`src/rtl/bus_arbiter.sv`:
```
// rtl/bus_arbiter.sv - three-master arbiter for the shared external memory bus
//
// Masters, highest priority first: VGA scan-out (read only), UART debug, Z80 CPU.
// One bus cycle is run at a time. Each grant is followed by a one-cycle RELEASE
// gap. A saturating starvation counter lifts the CPU above both other masters
// once it has waited STARVE_MAX cycles.
//
// Optional feature macro: ARB_TIMEOUT_EN. When defined, a GRANT with no slave
// ack for TIMEOUT cycles is force-acked and o_timeout pulses. When undefined,
// GRANT waits for i_ack indefinitely and o_timeout is tied to 0.
//
// Parameters
//   STARVE_MAX  cycles a pending CPU request may wait before it wins (1..15)
//   TIMEOUT     GRANT cycles without i_ack before forced termination (1..255)
// Ports
//   i_clk, i_reset                      clock, synchronous active-high reset
//   i_vga_cs, i_vga_addr, o_vga_ack     VGA read master
//   i_uart_cs/we/addr/dat, o_uart_ack   UART master
//   i_cpu_cs/we/addr/dat, o_cpu_ack     CPU master
//   o_addr, o_dat, o_we, o_cs           shared bus, driven only in GRANT
//   i_ack                               slave acknowledge
//   o_grant                             one-hot owner {cpu, uart, vga}, 0 when idle
//   o_timeout                           one-cycle pulse on forced termination

module bus_arbiter #(
    parameter int STARVE_MAX = 8,
    parameter int TIMEOUT    = 255
) (
    input  logic        i_clk,
    input  logic        i_reset,
    input  logic        i_vga_cs,
    input  logic [15:0] i_vga_addr,
    output logic        o_vga_ack,
    input  logic        i_uart_cs,
    input  logic        i_uart_we,
    input  logic [15:0] i_uart_addr,
    input  logic [7:0]  i_uart_dat,
    output logic        o_uart_ack,
    input  logic        i_cpu_cs,
    input  logic        i_cpu_we,
    input  logic [15:0] i_cpu_addr,
    input  logic [7:0]  i_cpu_dat,
    output logic        o_cpu_ack,
    output logic [15:0] o_addr,
    output logic [7:0]  o_dat,
    output logic        o_we,
    output logic        o_cs,
    input  logic        i_ack,
    output logic [2:0]  o_grant,
    output logic        o_timeout
);

    typedef enum logic [1:0] {
        IDLE    = 2'd0,
        GRANT   = 2'd1,
        RELEASE = 2'd2
    } state_t;

    localparam logic [3:0] STARVE_LIM = 4'(STARVE_MAX);

    state_t      state_q, state_d;
    logic [2:0]  grant_q, grant_d;
    logic [3:0]  starve_q, starve_d;
    logic [2:0]  req;
    logic [2:0]  winner;
    logic        owner_cs;
    logic        force_ack;
    logic        ack_all;

`ifdef ARB_TIMEOUT_EN
    localparam logic [7:0] TIMEOUT_LAST = 8'(TIMEOUT - 1);
    logic [7:0] tcnt_q, tcnt_d;
`endif

    assign req      = {i_cpu_cs, i_uart_cs, i_vga_cs};
    // Abort check: the granted master still holding its request.
    assign owner_cs = |(grant_q & req);

    // Fixed priority with the starvation override. The comparison is >= so
    // that a CPU whose counter passes the limit while another master is mid
    // transfer still wins the next arbitration.
    always_comb begin
        winner = 3'b000;
        if (i_cpu_cs && (starve_q >= STARVE_LIM)) begin
            winner = 3'b100;
        end else if (i_vga_cs) begin
            winner = 3'b001;
        end else if (i_uart_cs) begin
            winner = 3'b010;
        end else if (i_cpu_cs) begin
            winner = 3'b100;
        end
    end

    always_comb begin
        state_d   = state_q;
        grant_d   = grant_q;
        force_ack = 1'b0;
`ifdef ARB_TIMEOUT_EN
        tcnt_d    = tcnt_q;
`endif
        case (state_q)
            IDLE, RELEASE: begin
                grant_d = winner;
                if (|winner) begin
                    state_d = GRANT;
`ifdef ARB_TIMEOUT_EN
                    tcnt_d  = 8'd0;
`endif
                end else begin
                    state_d = IDLE;
                end
            end
            GRANT: begin
                if (!owner_cs || i_ack) begin
                    state_d = RELEASE;
                    grant_d = 3'b000;
                end else begin
`ifdef ARB_TIMEOUT_EN
                    if (tcnt_q == TIMEOUT_LAST) begin
                        force_ack = 1'b1;
                        state_d   = RELEASE;
                        grant_d   = 3'b000;
                    end else begin
                        tcnt_d = tcnt_q + 8'd1;
                    end
`endif
                end
            end
            default: begin
                state_d = IDLE;
                grant_d = 3'b000;
            end
        endcase
    end

    // The counter sees the current owner, so it stops climbing only once the
    // CPU actually holds the bus.
    always_comb begin
        starve_d = 4'd0;
        if (i_cpu_cs && !grant_q[2]) begin
            starve_d = (starve_q == 4'hF) ? 4'hF : starve_q + 4'd1;
        end
    end

    always_ff @(posedge i_clk) begin
        if (i_reset) begin
            state_q  <= IDLE;
            grant_q  <= 3'b000;
            starve_q <= 4'd0;
`ifdef ARB_TIMEOUT_EN
            tcnt_q   <= 8'd0;
`endif
        end else begin
            state_q  <= state_d;
            grant_q  <= grant_d;
            starve_q <= starve_d;
`ifdef ARB_TIMEOUT_EN
            tcnt_q   <= tcnt_d;
`endif
        end
    end

    always_comb begin
        o_addr = 16'h0000;
        o_dat  = 8'h00;
        o_we   = 1'b0;
        o_cs   = 1'b0;
        if (state_q == GRANT) begin
            case (grant_q)
                3'b001: begin
                    o_addr = i_vga_addr;
                    o_cs   = i_vga_cs;
                end
                3'b010: begin
                    o_addr = i_uart_addr;
                    o_dat  = i_uart_dat;
                    o_we   = i_uart_we;
                    o_cs   = i_uart_cs;
                end
                3'b100: begin
                    o_addr = i_cpu_addr;
                    o_dat  = i_cpu_dat;
                    o_we   = i_cpu_we;
                    o_cs   = i_cpu_cs;
                end
                default: begin
                    o_cs = 1'b0;
                end
            endcase
        end
    end

    // Acks are gated by reset so a transfer cut short by reset is never acked.
    assign ack_all    = (state_q == GRANT) && owner_cs && (i_ack || force_ack) && !i_reset;
    assign o_vga_ack  = ack_all && grant_q[0];
    assign o_uart_ack = ack_all && grant_q[1];
    assign o_cpu_ack  = ack_all && grant_q[2];
    assign o_grant    = grant_q;

`ifdef ARB_TIMEOUT_EN
    assign o_timeout  = force_ack && !i_reset;
`else
    assign o_timeout  = 1'b0;
`endif

endmodule

```
`config.mk`:
```
export PLATFORM = asap7
export DESIGN_NAME = bus_arbiter
export DESIGN_NICKNAME = d
export VERILOG_FILES = /design/src/rtl/bus_arbiter.sv
export SDC_FILE = /design/constraint.sdc
export NUM_CORES = 1
export LEC_CHECK = 0
export BUFFER_PORTS_ARGS = -buffer_cell BUFx2_ASAP7_75t_R
export CORE_MARGIN = 1
export CORE_UTILIZATION = 42
export CORNER = TC
export DETAILED_ROUTE_END_ITERATION = 7
export MAX_ROUTING_LAYER = M5
export PLACE_DENSITY_LB_ADDON = 0.3
export SLEW_MARGIN = 30
export SYNTH_ARGS = -nofsm -noshare
export SYNTH_HDL_FRONTEND = slang
export SYNTH_SLANG_ARGS = --single-unit
```
`constraint.sdc`:
```
# times in ps, capacitances in fF
create_clock -name i_clk -period 625 [get_ports i_clk]
set_clock_uncertainty 15 [all_clocks]
set_input_delay 62.5 -clock i_clk [delete_from_list [all_inputs] [get_ports i_clk]]
set_output_delay 62.5 -clock i_clk [all_outputs]
set_load 2 [all_outputs]
```
`asap7_excerpts/config.mk`:
```
# Some lines of asap7/config.mk
# The design's config.mk overrides what is set with ?=.
export DONT_USE_CELLS          = *x1p*_ASAP7* *xp*_ASAP7*
export DONT_USE_CELLS          += SDF* ICG*
export PLACE_DENSITY ?= 0.60
export MIN_ROUTING_LAYER       ?= M2
export MIN_CLK_ROUTING_LAYER   ?= M4
export MAX_ROUTING_LAYER       ?= M7
```
`asap7_excerpts/tech.lef`:
```
# Some lines of asap7/lef/asap7_tech_1x_201209.lef
LAYER M2
  TYPE ROUTING ;
  DIRECTION HORIZONTAL ;
  WIDTH 0.018 ;
  PITCH 0.045 0.036 ;
END M2
LAYER M3
  TYPE ROUTING ;
  DIRECTION VERTICAL ;
  PITCH 0.036 ;
  WIDTH 0.018 ;
END M3
LAYER M4
  TYPE ROUTING ;
  DIRECTION HORIZONTAL ;
  PITCH 0.048 ;
  WIDTH 0.024 ;
END M4
LAYER M5
  TYPE ROUTING ;
  DIRECTION VERTICAL ;
  PITCH 0.048 ;
  WIDTH 0.024 ;
END M5
LAYER M6
  TYPE ROUTING ;
  DIRECTION HORIZONTAL ;
  PITCH 0.064 ;
  WIDTH 0.032 ;
END M6
LAYER M7
  TYPE ROUTING ;
  DIRECTION VERTICAL ;
  PITCH 0.064 ;
  WIDTH 0.032 ;
  TYPE ROUTING ;
  DIRECTION VERTICAL ;
END M7
# Some lines of asap7/lef/asap7sc7p5t_28_R_1x_220121a.lef
SITE asap7sc7p5t
  CLASS CORE ;
  SIZE 0.054 BY 0.270 ;
END asap7sc7p5t
```
`asap7_excerpts/setRC.tcl`:
```
# Some lines of asap7/setRC.tcl
# kohm/um and fF/um, for estimates until the routed wires are extracted.
set_layer_rc -layer M2 -resistance 4.62311E-02 -capacitance 1.84542E-01
set_layer_rc -layer M3 -resistance 3.63251E-02 -capacitance 1.53955E-01
set_layer_rc -layer M4 -resistance 2.03083E-02 -capacitance 1.89434E-01
set_layer_rc -layer M5 -resistance 1.93005E-02 -capacitance 1.71593E-01
set_layer_rc -layer M6 -resistance 1.18619E-02 -capacitance 1.76146E-01
set_layer_rc -layer M7 -resistance 1.25311E-02 -capacitance 1.47030E-01
set_wire_rc -signal -resistance 3.23151E-02 -capacitance 1.73323E-01
set_wire_rc -clock -resistance 5.13971E-02 -capacitance 1.44549E-01
```
`asap7_excerpts/cells.lib`:
```
/* An excerpt, not the whole library; the values are those that the flow read. It holds, for a
   selection of cell families, the type with the most instances after synthesis of the first run. It
   also covers part of the worst setup path after layout of the first run. Delay tables are given
   for some arcs of that path, cut to the rows and columns near its slews and loads. Of an arc's
   conditions, only those that set its delay on the path are kept. All files have the units and
   conditions of the first. Everything else is left out. */
/* asap7/lib/NLDM/asap7sc7p5t_AO_RVT_TT_nldm_211120.lib.gz */
library (asap7sc7p5t_AO_RVT_TT_nldm_211120) {
  delay_model : table_lookup;
  capacitive_load_unit (1,ff);
  leakage_power_unit : "1pW";
  time_unit : "1ps";
  voltage_unit : "1V";
  nom_temperature : 25;
  nom_voltage : 0.7;
  operating_conditions (PVT_0P7V_25C) {
    process : 1;
    temperature : 25;
    voltage : 0.7;
  }
  lu_table_template (delay_template_7x7_x1) {
    variable_1 : input_net_transition;
    variable_2 : total_output_net_capacitance;
  }
  cell (AO22x1_ASAP7_75t_R) {
    area : 0.13122;
    leakage_power () {
      value : 109.675;
    }
    pin (Y) {
      direction : output;
      function : "(A1 * A2) + (B1 * B2)";
      max_capacitance : 46.08;
    }
    pin (A1) {
      direction : input;
      capacitance : 0.373286;
      rise_capacitance : 0.373286;
      fall_capacitance : 0.372736;
    }
    pin (A2) {
      direction : input;
      capacitance : 0.408576;
      rise_capacitance : 0.404259;
      fall_capacitance : 0.408576;
    }
    pin (B1) {
      direction : input;
      capacitance : 0.396932;
      rise_capacitance : 0.396932;
      fall_capacitance : 0.391589;
    }
    pin (B2) {
      direction : input;
      capacitance : 0.423442;
      rise_capacitance : 0.423442;
      fall_capacitance : 0.423239;
    }
  }
  cell (AO32x1_ASAP7_75t_R) {
    area : 0.11664;
    pin (Y) {
      direction : output;
      function : "(A1 * A2 * A3) + (B1 * B2)";
      max_capacitance : 46.08;
      timing () {
        related_pin : "B1";
        timing_sense : positive_unate;
        timing_type : combinational;
        when : "(A1 * A2 * !A3 * B2)";
        cell_fall (delay_template_7x7_x1) {
          index_1 ("10, 20, 40");
          index_2 ("0.72, 1.44, 2.88");
          values ( \
            "29.5465, 33.0748, 38.6973", \
            "32.463, 35.9005, 41.6236", \
            "38.9899, 42.4135, 48.0494" \
          );
        }
      }
    }
    pin (A1) {
      direction : input;
      capacitance : 0.502399;
      rise_capacitance : 0.498511;
      fall_capacitance : 0.502399;
    }
    pin (A2) {
      direction : input;
      capacitance : 0.416872;
      rise_capacitance : 0.416872;
      fall_capacitance : 0.413182;
    }
    pin (A3) {
      direction : input;
      capacitance : 0.465327;
      rise_capacitance : 0.465327;
      fall_capacitance : 0.461051;
    }
    pin (B1) {
      direction : input;
      capacitance : 0.443051;
      rise_capacitance : 0.443051;
      fall_capacitance : 0.443037;
    }
    pin (B2) {
      direction : input;
      capacitance : 0.401133;
      rise_capacitance : 0.401133;
      fall_capacitance : 0.395474;
    }
  }
}
/* asap7/lib/NLDM/asap7sc7p5t_INVBUF_RVT_TT_nldm_220122.lib.gz */
library (asap7sc7p5t_INVBUF_RVT_TT_nldm_211120) {
  lu_table_template (delay_template_7x7_x1) {
    variable_1 : input_net_transition;
    variable_2 : total_output_net_capacitance;
  }
  cell (BUFx2_ASAP7_75t_R) {
    area : 0.0729;
    pin (Y) {
      direction : output;
      function : "A";
      max_capacitance : 92.16;
      timing () {
        related_pin : "A";
        timing_sense : positive_unate;
        timing_type : combinational;
        cell_fall (delay_template_7x7_x1) {
          index_1 ("10, 20");
          index_2 ("1.44, 2.88, 5.76");
          values ( \
            "20.1543, 23.2247, 28.4881", \
            "23.8343, 26.8191, 32.0155" \
          );
        }
      }
    }
    pin (A) {
      direction : input;
      capacitance : 0.534279;
      rise_capacitance : 0.534279;
      fall_capacitance : 0.53423;
    }
  }
}
/* asap7/lib/NLDM/asap7sc7p5t_SEQ_RVT_TT_nldm_220123.lib */
library (asap7sc7p5t_SEQ_RVT_TT_nldm_220123) {
  lu_table_template (delay_template_7x7) {
    variable_1 : input_net_transition;
    variable_2 : total_output_net_capacitance;
  }
  cell (DFFHQNx1_ASAP7_75t_R) {
    area : 0.2916;
    leakage_power () {
      value : 229.737;
    }
    pin (QN) {
      direction : output;
      function : "IQN";
      max_capacitance : 46.08;
      timing () {
        related_pin : "CLK";
        timing_sense : non_unate;
        timing_type : rising_edge;
        cell_rise (delay_template_7x7) {
          index_1 ("10, 20, 40");
          index_2 ("2.88, 5.76");
          values ( \
            "61.4278, 74.7336", \
            "64.6866, 77.9935", \
            "70.0953, 83.3979" \
          );
        }
      }
    }
    pin (CLK) {
      direction : input;
      capacitance : 0.474736;
      rise_capacitance : 0.474467;
      fall_capacitance : 0.474736;
    }
    pin (D) {
      direction : input;
      capacitance : 0.558822;
      rise_capacitance : 0.558822;
      fall_capacitance : 0.555706;
    }
    ff (IQN,IQNN) {
      clocked_on : "CLK";
      next_state : "!D";
    }
  }
}
/* asap7/lib/NLDM/asap7sc7p5t_SIMPLE_RVT_TT_nldm_211120.lib.gz */
library (asap7sc7p5t_SIMPLE_RVT_TT_nldm_211120) {
  lu_table_template (delay_template_7x7_x1) {
    variable_1 : input_net_transition;
    variable_2 : total_output_net_capacitance;
  }
  cell (AND3x1_ASAP7_75t_R) {
    area : 0.08748;
    leakage_power () {
      value : 100.76;
    }
    pin (Y) {
      direction : output;
      function : "(A * B * C)";
      max_capacitance : 46.08;
    }
    pin (A) {
      direction : input;
      capacitance : 0.589755;
      rise_capacitance : 0.589102;
      fall_capacitance : 0.589755;
    }
    pin (B) {
      direction : input;
      capacitance : 0.553015;
      rise_capacitance : 0.553015;
      fall_capacitance : 0.541101;
    }
    pin (C) {
      direction : input;
      capacitance : 0.55229;
      rise_capacitance : 0.55229;
      fall_capacitance : 0.539277;
    }
  }
  cell (AND3x4_ASAP7_75t_R) {
    area : 0.20412;
    pin (Y) {
      direction : output;
      function : "(A * B * C)";
      max_capacitance : 184.32;
      timing () {
        related_pin : "B";
        timing_sense : positive_unate;
        timing_type : combinational;
        cell_fall (delay_template_7x7_x1) {
          index_1 ("80, 160");
          index_2 ("5.76, 11.52, 23.04");
          values ( \
            "53.6619, 59.6326, 69.839", \
            "70.7649, 77.1124, 87.6366" \
          );
        }
      }
    }
    pin (A) {
      direction : input;
      capacitance : 0.994911;
      rise_capacitance : 0.993495;
      fall_capacitance : 0.994911;
    }
    pin (B) {
      direction : input;
      capacitance : 0.952843;
      rise_capacitance : 0.952843;
      fall_capacitance : 0.916372;
    }
    pin (C) {
      direction : input;
      capacitance : 0.984791;
      rise_capacitance : 0.984791;
      fall_capacitance : 0.947261;
    }
  }
  cell (NOR2x1_ASAP7_75t_R) {
    area : 0.08748;
    pin (Y) {
      direction : output;
      function : "(!A * !B)";
      max_capacitance : 46.08;
      timing () {
        related_pin : "A";
        timing_sense : negative_unate;
        timing_type : combinational;
        cell_fall (delay_template_7x7_x1) {
          index_1 ("20, 40, 80");
          index_2 ("11.52, 23.04");
          values ( \
            "49.3392, 86.7716", \
            "56.781, 93.8669", \
            "71.2877, 108.57" \
          );
        }
      }
    }
    pin (A) {
      direction : input;
      capacitance : 1.00136;
      rise_capacitance : 0.963743;
      fall_capacitance : 1.00136;
    }
    pin (B) {
      direction : input;
      capacitance : 1.01718;
      rise_capacitance : 1.01718;
      fall_capacitance : 1.01471;
    }
  }
}
```
# Yosys cells after proc, flatten, opt, wreduce, memory -nomap -nowiden
# Cells that the tools add are included.
[op_classes]
n_addsub = 1
n_lt_le_gt_ge = 1
n_eq_ne = 7
muxes = 18
n_bitwise = 2
n_reduce_logical = 17
[op_table]
columns = ["operator", "count"]
rows = [
  ["$pmux 16 s3", 1],
  ["$mux 16", 1],
  ["$pmux 8 s2", 1],
  ["$mux 3", 5],
  ["$logic_and 1x1->1", 8],
  ["$mux 8", 1],
  ["$pmux 3 s2", 1],
  ["$reduce_or 3->1", 2],
  ["$add 4x1->4 const B", 1],
  ["$eq 4x4->1 const B", 1],
  ["$ge 4x4->1 const B", 1],
  ["$mux 4", 1],
  ["$pmux 2 s2", 1],
  ["$reduce_or 2->1", 2],
  ["$and 3x3->3", 1],
  ["$eq 3x1->1 const B", 1],
  ["$eq 3x2->1 const B", 1],
  ["$eq 3x3->1 const B", 1],
  ["$logic_not 1->1", 3],
  ["$mux 1", 3],
  ["$pmux 1 s3", 1],
  ["$eq 2x1->1 const B", 1],
  ["$eq 2x2->1 const B", 1],
  ["$logic_not 2->1", 1],
  ["5 further kinds", 5],
]
[word_totals]
reg_bits = 9
inputBits = 72
output_inout_bits = 33
word_cells = 49

# Longest topological paths before layout
# Gate-level depths: netlist of the first run.
[logic_depth]
word_depth = 7
ltp_mapped = 5
depth_no_buf = 4

# Least setup slack after synthesis of the first run
# OpenSTA, ideal clock, no wires.
[synth_path]
path_type = "reg-to-output"
start = "register grant_q[0], in the netlist o_grant[0]"
end = "output port o_cpu_ack"
arrival_time_ps = 197.1
t_required_ps = 547.5
slack_ps = 350.4
path_stages_with_launch = 4
n_path_buf = 0
path_cell_list = "DFFHQNx1 -> OA222x2 -> OR5x1 -> NOR2x1"
[synth_between]
elab_chain_cells = 6
[synth_lines]
columns = ["element", "line_no", "text"]
rows = [
  ["start: declaration", "62", "logic [2:0] grant_q, grant_d;"],
  ["start signal: assignment", "156", "grant_q <= grant_d;"],
  ["$and 3x3->3", "77", "assign owner_cs = |(grant_q & req);"],
  ["$reduce_or 3->1", "77", ""],
  ["$logic_and 1x1->1 (3 in a row)", "195", "assign ack_all = (state_q == GRANT) && owner_cs && (i_ack || force_ack) && !i_reset;"],
  ["$logic_and 1x1->1", "198", "assign o_cpu_ack = ack_all && grant_q[2];"],
  ["end: declaration", "43", "output logic o_cpu_ack,"],
]
# Every way passes these cells.

# Worst setup path in the final report of the first run
[layout_path]
start = "register state_q[0]"
end = "output port o_addr[9]"
[layout_between]
elab_chain_cells = 2
[layout_lines]
columns = ["element", "line_no", "text"]
rows = [
  ["start: declaration", "61", "state_t state_q, state_d;"],
  ["start signal: assignment", "155", "state_q <= state_d;"],
  ["$eq 2x1->1", "169", "if (state_q == GRANT) begin"],
  ["$mux 16", "169", ""],
  ["end: declaration", "44", "output logic [15:0] o_addr,"],
]
# Every way passes these cells.

# Use of the excerpt's cells after synthesis of the first run
[synth_cell_usage]
columns = ["cell_type", "count", "total_area_um2"]
rows = [
  ["AO22x1", 25, 3.280],
  ["AO32x1", 19, 2.216],
  ["AND3x1", 12, 1.050],
  ["DFFHQNx1", 9, 2.624],
  ["NOR2x1", 6, 0.525],
  ["BUFx2", 6, 0.437],
  ["AND3x4", 1, 0.204],
  ["types not in the excerpt (21)", 41, 3.805],
  ["all cells", 119, 14.143],
]

# Cell delays on the worst setup path of the routed design of the first run
# Extracted parasitics: loads include the wires, and delays are computed at the effective capacitance, not at the whole load.
[layout_launch]
path_type = "reg-to-output"
launch_clk_at_ps = 38.9
[layout_path_arcs]
columns = ["cell_type", "pins", "edges", "wire_delay_in_ps", "in_slew_ps", "output_load_fF", "cell_delay_ps", "t_out_ps"]
rows = [
  ["DFFHQNx1", "CLK->QN", "rise->rise", 0.0, 18.1, 3.84, 68.4, 107.3],
  ["NOR2x1", "A->Y", "rise->fall", 0.2, 46.2, 16.58, 73.1, 180.6],
  ["AND3x4", "B->Y", "fall->fall", 3.8, 128.4, 9.94, 68.0, 252.3],
  ["AO32x1", "B1->Y", "fall->fall", 1.2, 28.6, 1.00, 36.5, 290.1],
  ["BUFx2", "A->Y", "fall->fall", 0.2, 15.6, 2.15, 23.6, 313.8],
]
[layout_capture]
arrival_time_ps = 314.0
t_required_ps = 547.5
slack_ps = 233.5

==> results.yml, run 1 <==
outcome:
  status: "finished, final reports clean"
floorplanning:
  die_w_um: 7.80
  die_h_um: 7.80
  start_util_pct: 43.6
  io_pins: 105
  fp.dieArea_um2: 60.9
  rows: 21
  coreArea_um2: 32.5
synthesis:
  yosysWarningCount: 1
  async_reset_ff_share_pct: 0
  synth_area_per_cell_um2: 0.119
  synth_flop_cell: "DFFHQNx1"
  netlist_instances: 119
  yosys.area.top_type: "AO22x1"
  syn_nets: 191
  ys_seq_area_share_pct: 18.6
  synth.distinct_cells: 28
  yosys-top-cells-area: "AO22x1 23%, DFFHQNx1 19%, AO32x1 16%"
  ys_ff_latch: 9
  netlist_area_um2: 14.1
  synth_top_area_share_pct: 23.2
global_routing:
  overflow: 0
  grt_pass1_vias: 1759
  grt_max_degree: 29
  m3_usage_pct: 17.0
  m2_usage_pct: 20.2
  busiest_layer: "M2"
  grt_use_total_pct: 12.7
  use_m4_pct: 3.54
  grt_first_pass_wirelength_um: 768
timing:
  fin_crit_sh_pct: 62.6
  tightestPinTransition_ps: 158
  setup_viol: 0
  finalHoldViolCount: 0
  slew_violations: 0
  finalSetupTns_ps: 0
  post-route-min-period_ps: 392
  relSlewSlack_pct: 50.6
  max_freq_mhz: 2550
  rsz0062_at_grt: "false"
  holdWs_ps: 36.8
power:
  leakage_uw: 0.0203
  switching_share_pct: 30.4
  intPower_uw: 35.8
  clkPwrFrac_pct: 24.0
  pwr-share-comb_pct: 37.8
  seqPwrFrac_pct: 38.2
  p_switching_uw: 15.7
  peakVddDrop_mv: 1.29
  powerDensity_nw_per_um2: 2310
clock_network:
  clkTransAtPathRegs_ps: 18
  postCtsHoldBufs: 0
  cts_resized: 0
  clk_path_buf_depth: 2
  cts_tree: "built"
  clkSinkCount: 9
  post-cts-setup-buffers: 0
  cts_root_buffer: "BUFx2"
  cts_buffers: 3
  htreeDepth: 1
  clock_latency_ps: 39
setup_path:
  path_class: "flip-flop to output port"
  worstPathArrival_ps: 314
  cp_max_fo: 28
  crit_path_start_kind: "flip-flop"
  cp-end-kind: "output port"
  cp.required_ps: 548
detailed_routing:
  vias: 1770
  wl_m4_um: 75
  drtIter0Drc: 47
  viasPerCell: 6.83
  drt.antenna.violating_nets: 0
  wl_per_cell_um: 1.89
  routed_wl_um: 490
  m3_length_um: 200
  first_pass_iters: 4
  wl_m2_um: 148
  drc: 0
placement:
  dpl.hpwl_um: 405
  io_buffers: 103
  gp_congestion: 0.556
cells_and_area:
  area_growth_pct: 57.8
  antenna_cells: 0
  drive_above_1_share_pct: 57.1
  fillerInstances: 172
  finalNetCount: 290
run:
  cap_violations: 0
worst_hold_path:
  hold_path.class: "input pin to flip-flop"
-- power groups by stage --
stage	combinational (uW)	sequential, uW	clock (uW)
6_report	19.5	19.6	12.4
5_1_grt	20.4	19.7	13.3
4_1_cts	19.5	19.6	12.5
3_5_place_dp	19.4	20.2	0
3_3_place_gp	19.1	20.2	0
2_1_floorplan	10.8	19.5	0
-- routing by layer --
layer,share of wire (%),up-vias
M4,15,66
M3,41,186
M7,0,-
M6,0,0
M2,30,842
M1,-,676
M5,13,0
-- cell usage in the layout (no fill, tap or decap), drive strengths merged --
| master | count |
|---|---|
| BUF | 107 |
| AO22 | 25 |
| AO32 | 19 |
| AND3 | 13 |
| INV | 13 |
| DFFHQN | 9 |
| NOR2 | 6 |
| AND2 | 5 |
| AO21 | 3 |
| OR3 | 3 |
| OR4 | 2 |
| OA211 | 2 |
| OA21 | 2 |
| OA222 | 1 |
| OR5 | 1 |
| OR2 | 1 |
| NAND2 | 1 |
| AND4 | 1 |
| AOI211 | 1 |
| AOI21 | 1 |
| TIELO | 1 |
-- synth_stat cells (2+ instances only) --
library cell,instances
AND2x2,2
AND2x4,3
AND3x1,12
AO21x1,3
AO22x1,25
AO32x1,19
BUFx2,6
BUFx6f,2
DFFHQNx1,9
INVx1,8
INVx2,2
INVx4,2
NOR2x1,6
OA211x2,2
OA21x2,2
OR3x1,3
OR4x1,2
-- cells by family (layout without fill, tap and decap cells) --
kind of cell	after synthesis	in the layout	share of synthesized area [%]
compound gates	54	54	47.1
flops	9	9	18.6
simple gates	33	33	23.0
buf+inv	22	120	11.0
other cells	1	1	0.309
-- flip-flops by register name (all words and copies together), names as in the netlist --
signal,count
starve_q,4
state_q,2
o_grant,3
-- final timing paths --
kind                             end  cells after the start  slack [ps]               startpoint
max                        o_addr[9]                      4         233  state_q[0]$_SDFFE_PP0P_
min          o_grant[0]$_SDFFE_PP0P_                      2          37                 i_vga_cs
max reg2reg  o_grant[2]$_SDFFE_PP0P_                      3         378  o_grant[2]$_SDFFE_PP0P_
min reg2reg   starve_q[3]$_SDFF_PP0_                      1          47   starve_q[3]$_SDFF_PP0_
-- critical path: stages (launching register included) --
cell	delay, ps
DFFHQNx1	68
NOR2x1	73
AND3x4	68
AO32x1	37
BUFx2	24
-- metrics by stage --
| stage | total power (uW) | util, % | setup WS [ps] | cell area [um2] | instances |
|---|---|---|---|---|---|
| floorplan | 30.3 | - | 350 | 14.1 | 119 |
| CTS | 51.6 | 68.8 | 236 | 22.3 | 259 |
| detailed placement | 39.6 | 67.9 | 281 | 22.0 | 255 |
| global route | 53.3 | 68.8 | 221 | 22.3 | 259 |
| finish | 51.5 | 68.8 | 233 | 22.3 | 259 |
| global placement | 39.2 | 67.9 | 285 | 22.0 | 255 |
-- area by class of cell --
type | count | area [um2] | area share (%)
clock buffer | 4 | 0.292 | 1.31
inverter | 13 | 0.714 | 3.20
multi-input combinational | 87 | 9.91 | 44.4
sequential | 9 | 2.62 | 11.8
tap | 42 | 1.22 | 5.49
tie | 1 | 0.0437 | 0.196
timing repair buffer | 103 | 7.51 | 33.6
Note: power is estimated with default switching activity, not from simulation.
==> run 2: changes to the inputs <==
Settings changed: ABC_AREA from default to 1, CORE_UTILIZATION 42 to 43.
Clock period 625 ps to 380 ps, I/O delays scaled along.
==> run 2 against run 1 <==
Net effect: worst hold slack worse by 34 ps; final cell count is 11% higher; first-iteration DRC count is 77% lower; critical path type unchanged; critical endpoint is now o_dat[4]; largest cell class unchanged.
==> results.yml, run 2 <==
outcome:
  status: "finished, final reports clean"
clock_network:
  cts_buffers: 3
  clkTransAtPathRegs_ps: 20
  clkSinkCount: 9
  cts_resized: 0
  postCtsHoldBufs: 0
  post-cts-setup-buffers: 0
  htreeDepth: 1
  cts_tree: "built"
  clk_path_buf_depth: 2
  clock_latency_ps: 39
  cts_root_buffer: "BUFx2"
setup_path:
  cp-end-kind: "output port"
  slowest_stage: "DFFHQNx1"
  crit_path_start_kind: "flip-flop"
  worstPathCellList: "INVx2 > NAND2x2 > BUFx6f > NOR2x1 > BUFx2"
  worstPathArrival_ps: 275
  path_class: "flip-flop to output port"
  r2r_end: "o_grant[0]$_SDFFE_PP0P_"
  r2r_slack_ps: 182
  reg2reg_depth: 5
  path_buf_inv: 3
  cp.required_ps: 327
  r2r_start: "o_grant[2]$_SDFFE_PP0P_"
  cp_max_fo: 17
  cp_slowest_stage_delay_ps: 70
  path_delay_family: "buffers and inverters"
timing:
  rsz0062_at_grt: "false"
  holdWs_ps: 3.02
  relSlewSlack_pct: 67.0
  finalSetupTns_ps: 0
  slew_violations: 0
  max_freq_mhz: 3050
  setup_viol: 0
  post-route-min-period_ps: 328
  fin_crit_sh_pct: 86.2
  finalHoldViolCount: 0
  tightestPinTransition_ps: 106
worst_hold_path:
  hold_path.class: "input pin to flip-flop"
  hold_start: "i_reset"
  holdPathEnd: "o_grant[2]$_SDFFE_PP0P_"
  whs_path_depth: 2
global_routing:
  grt_use_total_pct: 10.5
  grt_max_degree: 27
  grt_first_pass_wirelength_um: 746
  overflow: 0
  grt_pass1_vias: 1709
run:
  cap_violations: 0
placement:
  dpl.hpwl_um: 412
  io_buffers: 103
  gp_congestion: 0.609
  dp.cells: 284
synthesis:
  synth_area_per_cell_um2: 0.126
  yosys.area.top_type: "AOI22x1"
  ys_seq_area_share_pct: 14.5
  post-synth-top-count-cell: "AOI22x1"
  ys_ff_latch: 9
  async_reset_ff_share_pct: 0
  synth.distinct_cells: 28
  netlist_area_um2: 18.1
  synth_flop_cell: "DFFHQNx1"
  netlist_instances: 144
  yosys-top-cells-count: "26 x AOI22x1, 24 x NAND2x1, 21 x AOI21x1"
  yosysWarningCount: 1
  synth_top_area_share_pct: 20.9
  syn_nets: 216
  yosys-top-cells-area: "AOI22x1 21%, DFFHQNx1 14%, AOI21x1 14%"
cells_and_area:
  layout_common_cells: "106 x BUFx2, 26 x AOI22x1, 24 x NAND2x1"
  layout_commonest_cell: "BUFx2"
  finalNetCount: 315
  post-route-util_pct: 63.9
  regMostFlops: "starve_q"
  fillerInstances: 240
  largest_reg_flops: 4
  fin_cells: 288
  drive_above_1_share_pct: 52.9
  area_growth_pct: 40.6
  antenna_cells: 0
floorplanning:
  io_pins: 105
  coreArea_um2: 39.9
  die_h_um: 8.49
  start_util_pct: 45.5
  rows: 23
  fp.dieArea_um2: 72.1
  die_w_um: 8.49
detailed_routing:
  viasPerCell: 5.94
  vias: 1712
  m3_length_um: 188
  first_pass_iters: 4
  wl_m4_um: 81
  wl_m2_um: 168
  routed_wl_um: 488
  drc: 0
  drt.antenna.violating_nets: 0
  drtIter0Drc: 11
  wl_per_cell_um: 1.69
power:
  powerDensity_nw_per_um2: 4070
  peakVddDrop_mv: 1.47
  leakage_uw: 0.0235
==> run 2: changes by cell type after synthesis, moves of 10 or more <==
cell and delta:
AND3x1 -10, AOI22x1 +26, AOI21x1 +20, NAND2x1 +23, AO22x1 -25, AO32x1 -19
==> run 2: cell type report <==
class / count / area (um2) / area share [%]
tie: 1 / 0.0437 / 0.172
tap: 46 / 1.34 / 5.26
sequential: 9 / 2.62 / 10.3
inverter: 12 / 0.656 / 2.57
multi-input combinational: 109 / 12.4 / 48.8
timing repair buffer: 107 / 7.98 / 31.3
clock buffer: 4 / 0.423 / 1.66
==> run 2: how the worst max path moves through the flow <==
stage,from,end,slack (ps),cells after the start
after floorplan,o_grant[2]$_SDFFE_PP0P_,o_dat[1],139,6
after global placement,state_q[0]$_SDFFE_PP0P_,o_dat[4],103,5
after detailed placement,state_q[0]$_SDFFE_PP0P_,o_dat[4],99,5
after CTS,state_q[0]$_SDFFE_PP0P_,o_dat[4],52,5
after global routing,state_q[0]$_SDFFE_PP0P_,o_dat[4],41,5
final,state_q[0]$_SDFFE_PP0P_,o_dat[4],52,5
==> run 2: cell families (layout without fill, tap and decap cells) <==
family	after synthesis	after routing	share of synthesized area (%)
flops	9	9	14.5
compound gates	58	58	40.9
simple gates	50	50	26.8
xor+xnor	1	1	0.884
other cells	1	1	0.241
buf+inv	25	123	16.7
==> run 2: metrics by stage <==
step,instance area [um2],power [uW],setup slack (ps)
floorplan,18.1,59.5,139
global placement,25.1,75.3,103
detailed placement,25.1,75.6,98.8
CTS,25.5,104,52.1
global route,25.5,107,41.2
finish,25.5,104,52.4
==> run 2: worst reg2reg max path, stage delays in order (launching register included) <==
cell      delay (ps)
DFFHQNx1          73
NOR2x1            21
NOR2x1            18
AOI21x1           28
NAND2x1           15
AOI21x1           14
==> run 2: where the power goes <==
part,switching (uW),internal [uW]
clock network,10.1,19.0
registers,1.80,29.4
logic,23.6,19.8
==> run 2: routing by layer <==
layer  vias up  share of wire [%]  global-route usage (%)
M1         699                  -                       -
M2         825                 34                    17.8
M3         136                 39                    14.7
M4          52                 17                    2.98
M5           0                 10                    4.06
M6           0                  0                       -
M7           -                  0                       -
==> run 3: changes to the inputs <==
Settings changed: CORE_UTILIZATION 43 to 44, CTS_BUF_LIST from default to BUFx4_ASAP7_75t_R.
==> run 3 against run 2 <==
Net effect: flip-flop and latch count unchanged; final area unchanged; power shrank 0.11%; final cell count increased by 0.35%; count of clock-buffer cells in the layout unchanged; first-iteration DRC count rose by 64%; sequential share of layout area unchanged; largest cell class unchanged; wire length increased by 2.3%; via count increased by 2.6%; die area down 1.7%; critical path type unchanged; critical endpoint is now o_addr[0]; fmax decreased by 5.7%; combinational power about the same.
==> results.yml, run 3 (synthesis gave the netlist of run 2 again) <==
cells_and_area:
  largest_reg_flops: 4
  area_growth_pct: 40.6
  regMostFlops: "starve_q"
  antenna_cells: 0
  drive_above_1_share_pct: 53.1
  layout_commonest_cell: "BUFx2"
  finalNetCount: 316
  final_area_um2: 25.5
  multi_input_area_um2: 12.4
  regArea_um2: 2.62
  fillerInstances: 237
  layout_common_cells: "104 x BUFx2, 26 x AOI22x1, 24 x NAND2x1"
timing:
  finalSetupTns_ps: 0
  slew_violations: 0
  tightestPinTransition_ps: 93.8
  setup_viol: 0
  finalHoldViolCount: 0
  holdWs_ps: 12.8
  max_freq_mhz: 2880
  post-route-min-period_ps: 347
  rsz0062_at_grt: "false"
  fin_crit_sh_pct: 91.4
  relSlewSlack_pct: 70.7
power:
  report.power.total_uw: 104
  peakVddDrop_mv: 1.02
  powerDensity_nw_per_um2: 4060
  leakage_uw: 0.0233
clock_network:
  post-cts-setup-buffers: 0
  clock_latency_ps: 47
  clkTransAtPathRegs_ps: 15
  clkSinkCount: 9
  cts_root_buffer: "BUFx4"
  htreeDepth: 1
  clk_path_buf_depth: 2
  postCtsHoldBufs: 1
  cts_buffers: 3
  cts_tree: "built"
  cts_resized: 0
setup_path:
  worstPathCellList: "INVx4 > AND3x2 > BUFx3 > AOI22x1 > AOI21x1 > BUFx2"
  worstPathArrival_ps: 294
  path_delay_family: "buffers and inverters"
  reg2reg_depth: 4
  path_class: "flip-flop to output port"
  crit_path_start_kind: "flip-flop"
  cp-end-kind: "output port"
  r2r_start: "o_grant[0]$_SDFFE_PP0P_"
  cp_max_fo: 14
  r2r_end: "state_q[0]$_SDFFE_PP0P_"
  cp.required_ps: 327
  path_buf_inv: 3
  slowest_stage: "DFFHQNx1"
  cp_slowest_stage_delay_ps: 67
  r2r_slack_ps: 182
floorplanning:
  die_w_um: 8.42
  coreArea_um2: 39.6
  rows: 23
  io_pins: 105
  fp.dieArea_um2: 70.9
  die_h_um: 8.42
  start_util_pct: 45.8
global_routing:
  grt_pass1_vias: 1698
  grt_first_pass_wirelength_um: 767
  grt_use_total_pct: 11.0
  grt_max_degree: 27
  overflow: 0
run:
  cap_violations: 0
worst_hold_path:
  whs_path_depth: 3
  hold_start: "i_reset"
  hold_path.class: "input pin to flip-flop"
  holdPathEnd: "o_grant[0]$_SDFFE_PP0P_"
outcome:
  status: "finished, final reports clean"
detailed_routing:
  drt.antenna.violating_nets: 0
  wl_m2_um: 182
  wl_per_cell_um: 1.73
  highest_layer: "M5"
  drc: 0
  first_pass_iters: 2
  routed_wl_um: 499
  drtIter0Drc: 18
  viasPerCell: 6.08
  wl_m4_um: 70
  m3_length_um: 192
  vias: 1757
placement:
  gp_congestion: 0.582
  place_area_um2: 25.0
  io_buffers: 103
  dpl.hpwl_um: 416
run 3: cell count changes in the layout (fill, tap and decap cells not counted):
cell	change
BUFx4	+4
BUFx2	-2
BUFx10	-1
BUFx3	+1
BUFx6f	-1
run 3: how the worst max path moves through the flow:
stage,end,startpoint,slack (ps),cells past startpoint
global route,o_addr[0],o_grant[1]$_SDFFE_PP0P_,24,6
detailed placement,o_addr[0],o_grant[1]$_SDFFE_PP0P_,85,6
global placement,o_addr[0],o_grant[1]$_SDFFE_PP0P_,89,6
floorplan,o_dat[1],o_grant[2]$_SDFFE_PP0P_,139,6
CTS,o_addr[0],o_grant[1]$_SDFFE_PP0P_,33,6
finish,o_addr[0],o_grant[1]$_SDFFE_PP0P_,33,6
run 3: routing by layer:
metal / vias to the layer above / GRT usage [%]
M1: 701 / -
M7: - / -
M2: 869 / 19.8
M5: 0 / 3.91
M4: 51 / 3.18
M6: 0 / -
M3: 136 / 14.7
run 3: worst reg2reg max path: cells and delay by family (launching register included):
kind	cells	stage delay, ps
AOI/OAI and AO/OA	2	60
DFF	1	73
and+or+nand+nor	2	39
run 3: cell type report:
cell class,count,area share (%)
Clock buffer,4,1.60
Multi-Input combinational cell,109,48.8
Sequential cell,9,10.3
Tie cell,1,0.172
Timing Repair Buffer,108,31.3
Tap cell,46,5.26
Inverter,12,2.57
run 3: through the flow:
stage | setup slack [ps] | util (%) | instances
floorplan | 139 | - | 144
global placement | 89.4 | 63.2 | 284
detailed placement | 85.5 | 63.2 | 284
CTS | 33.3 | 64.4 | 289
global route | 23.9 | 64.4 | 289
finish | 32.7 | 64.4 | 289
run 3: where the power goes:
group	switching, uW	total [uW]	internal [uW]
logic	23.5	43.4	19.8
clock network	10.1	28.8	18.7
registers	1.84	31.4	29.5
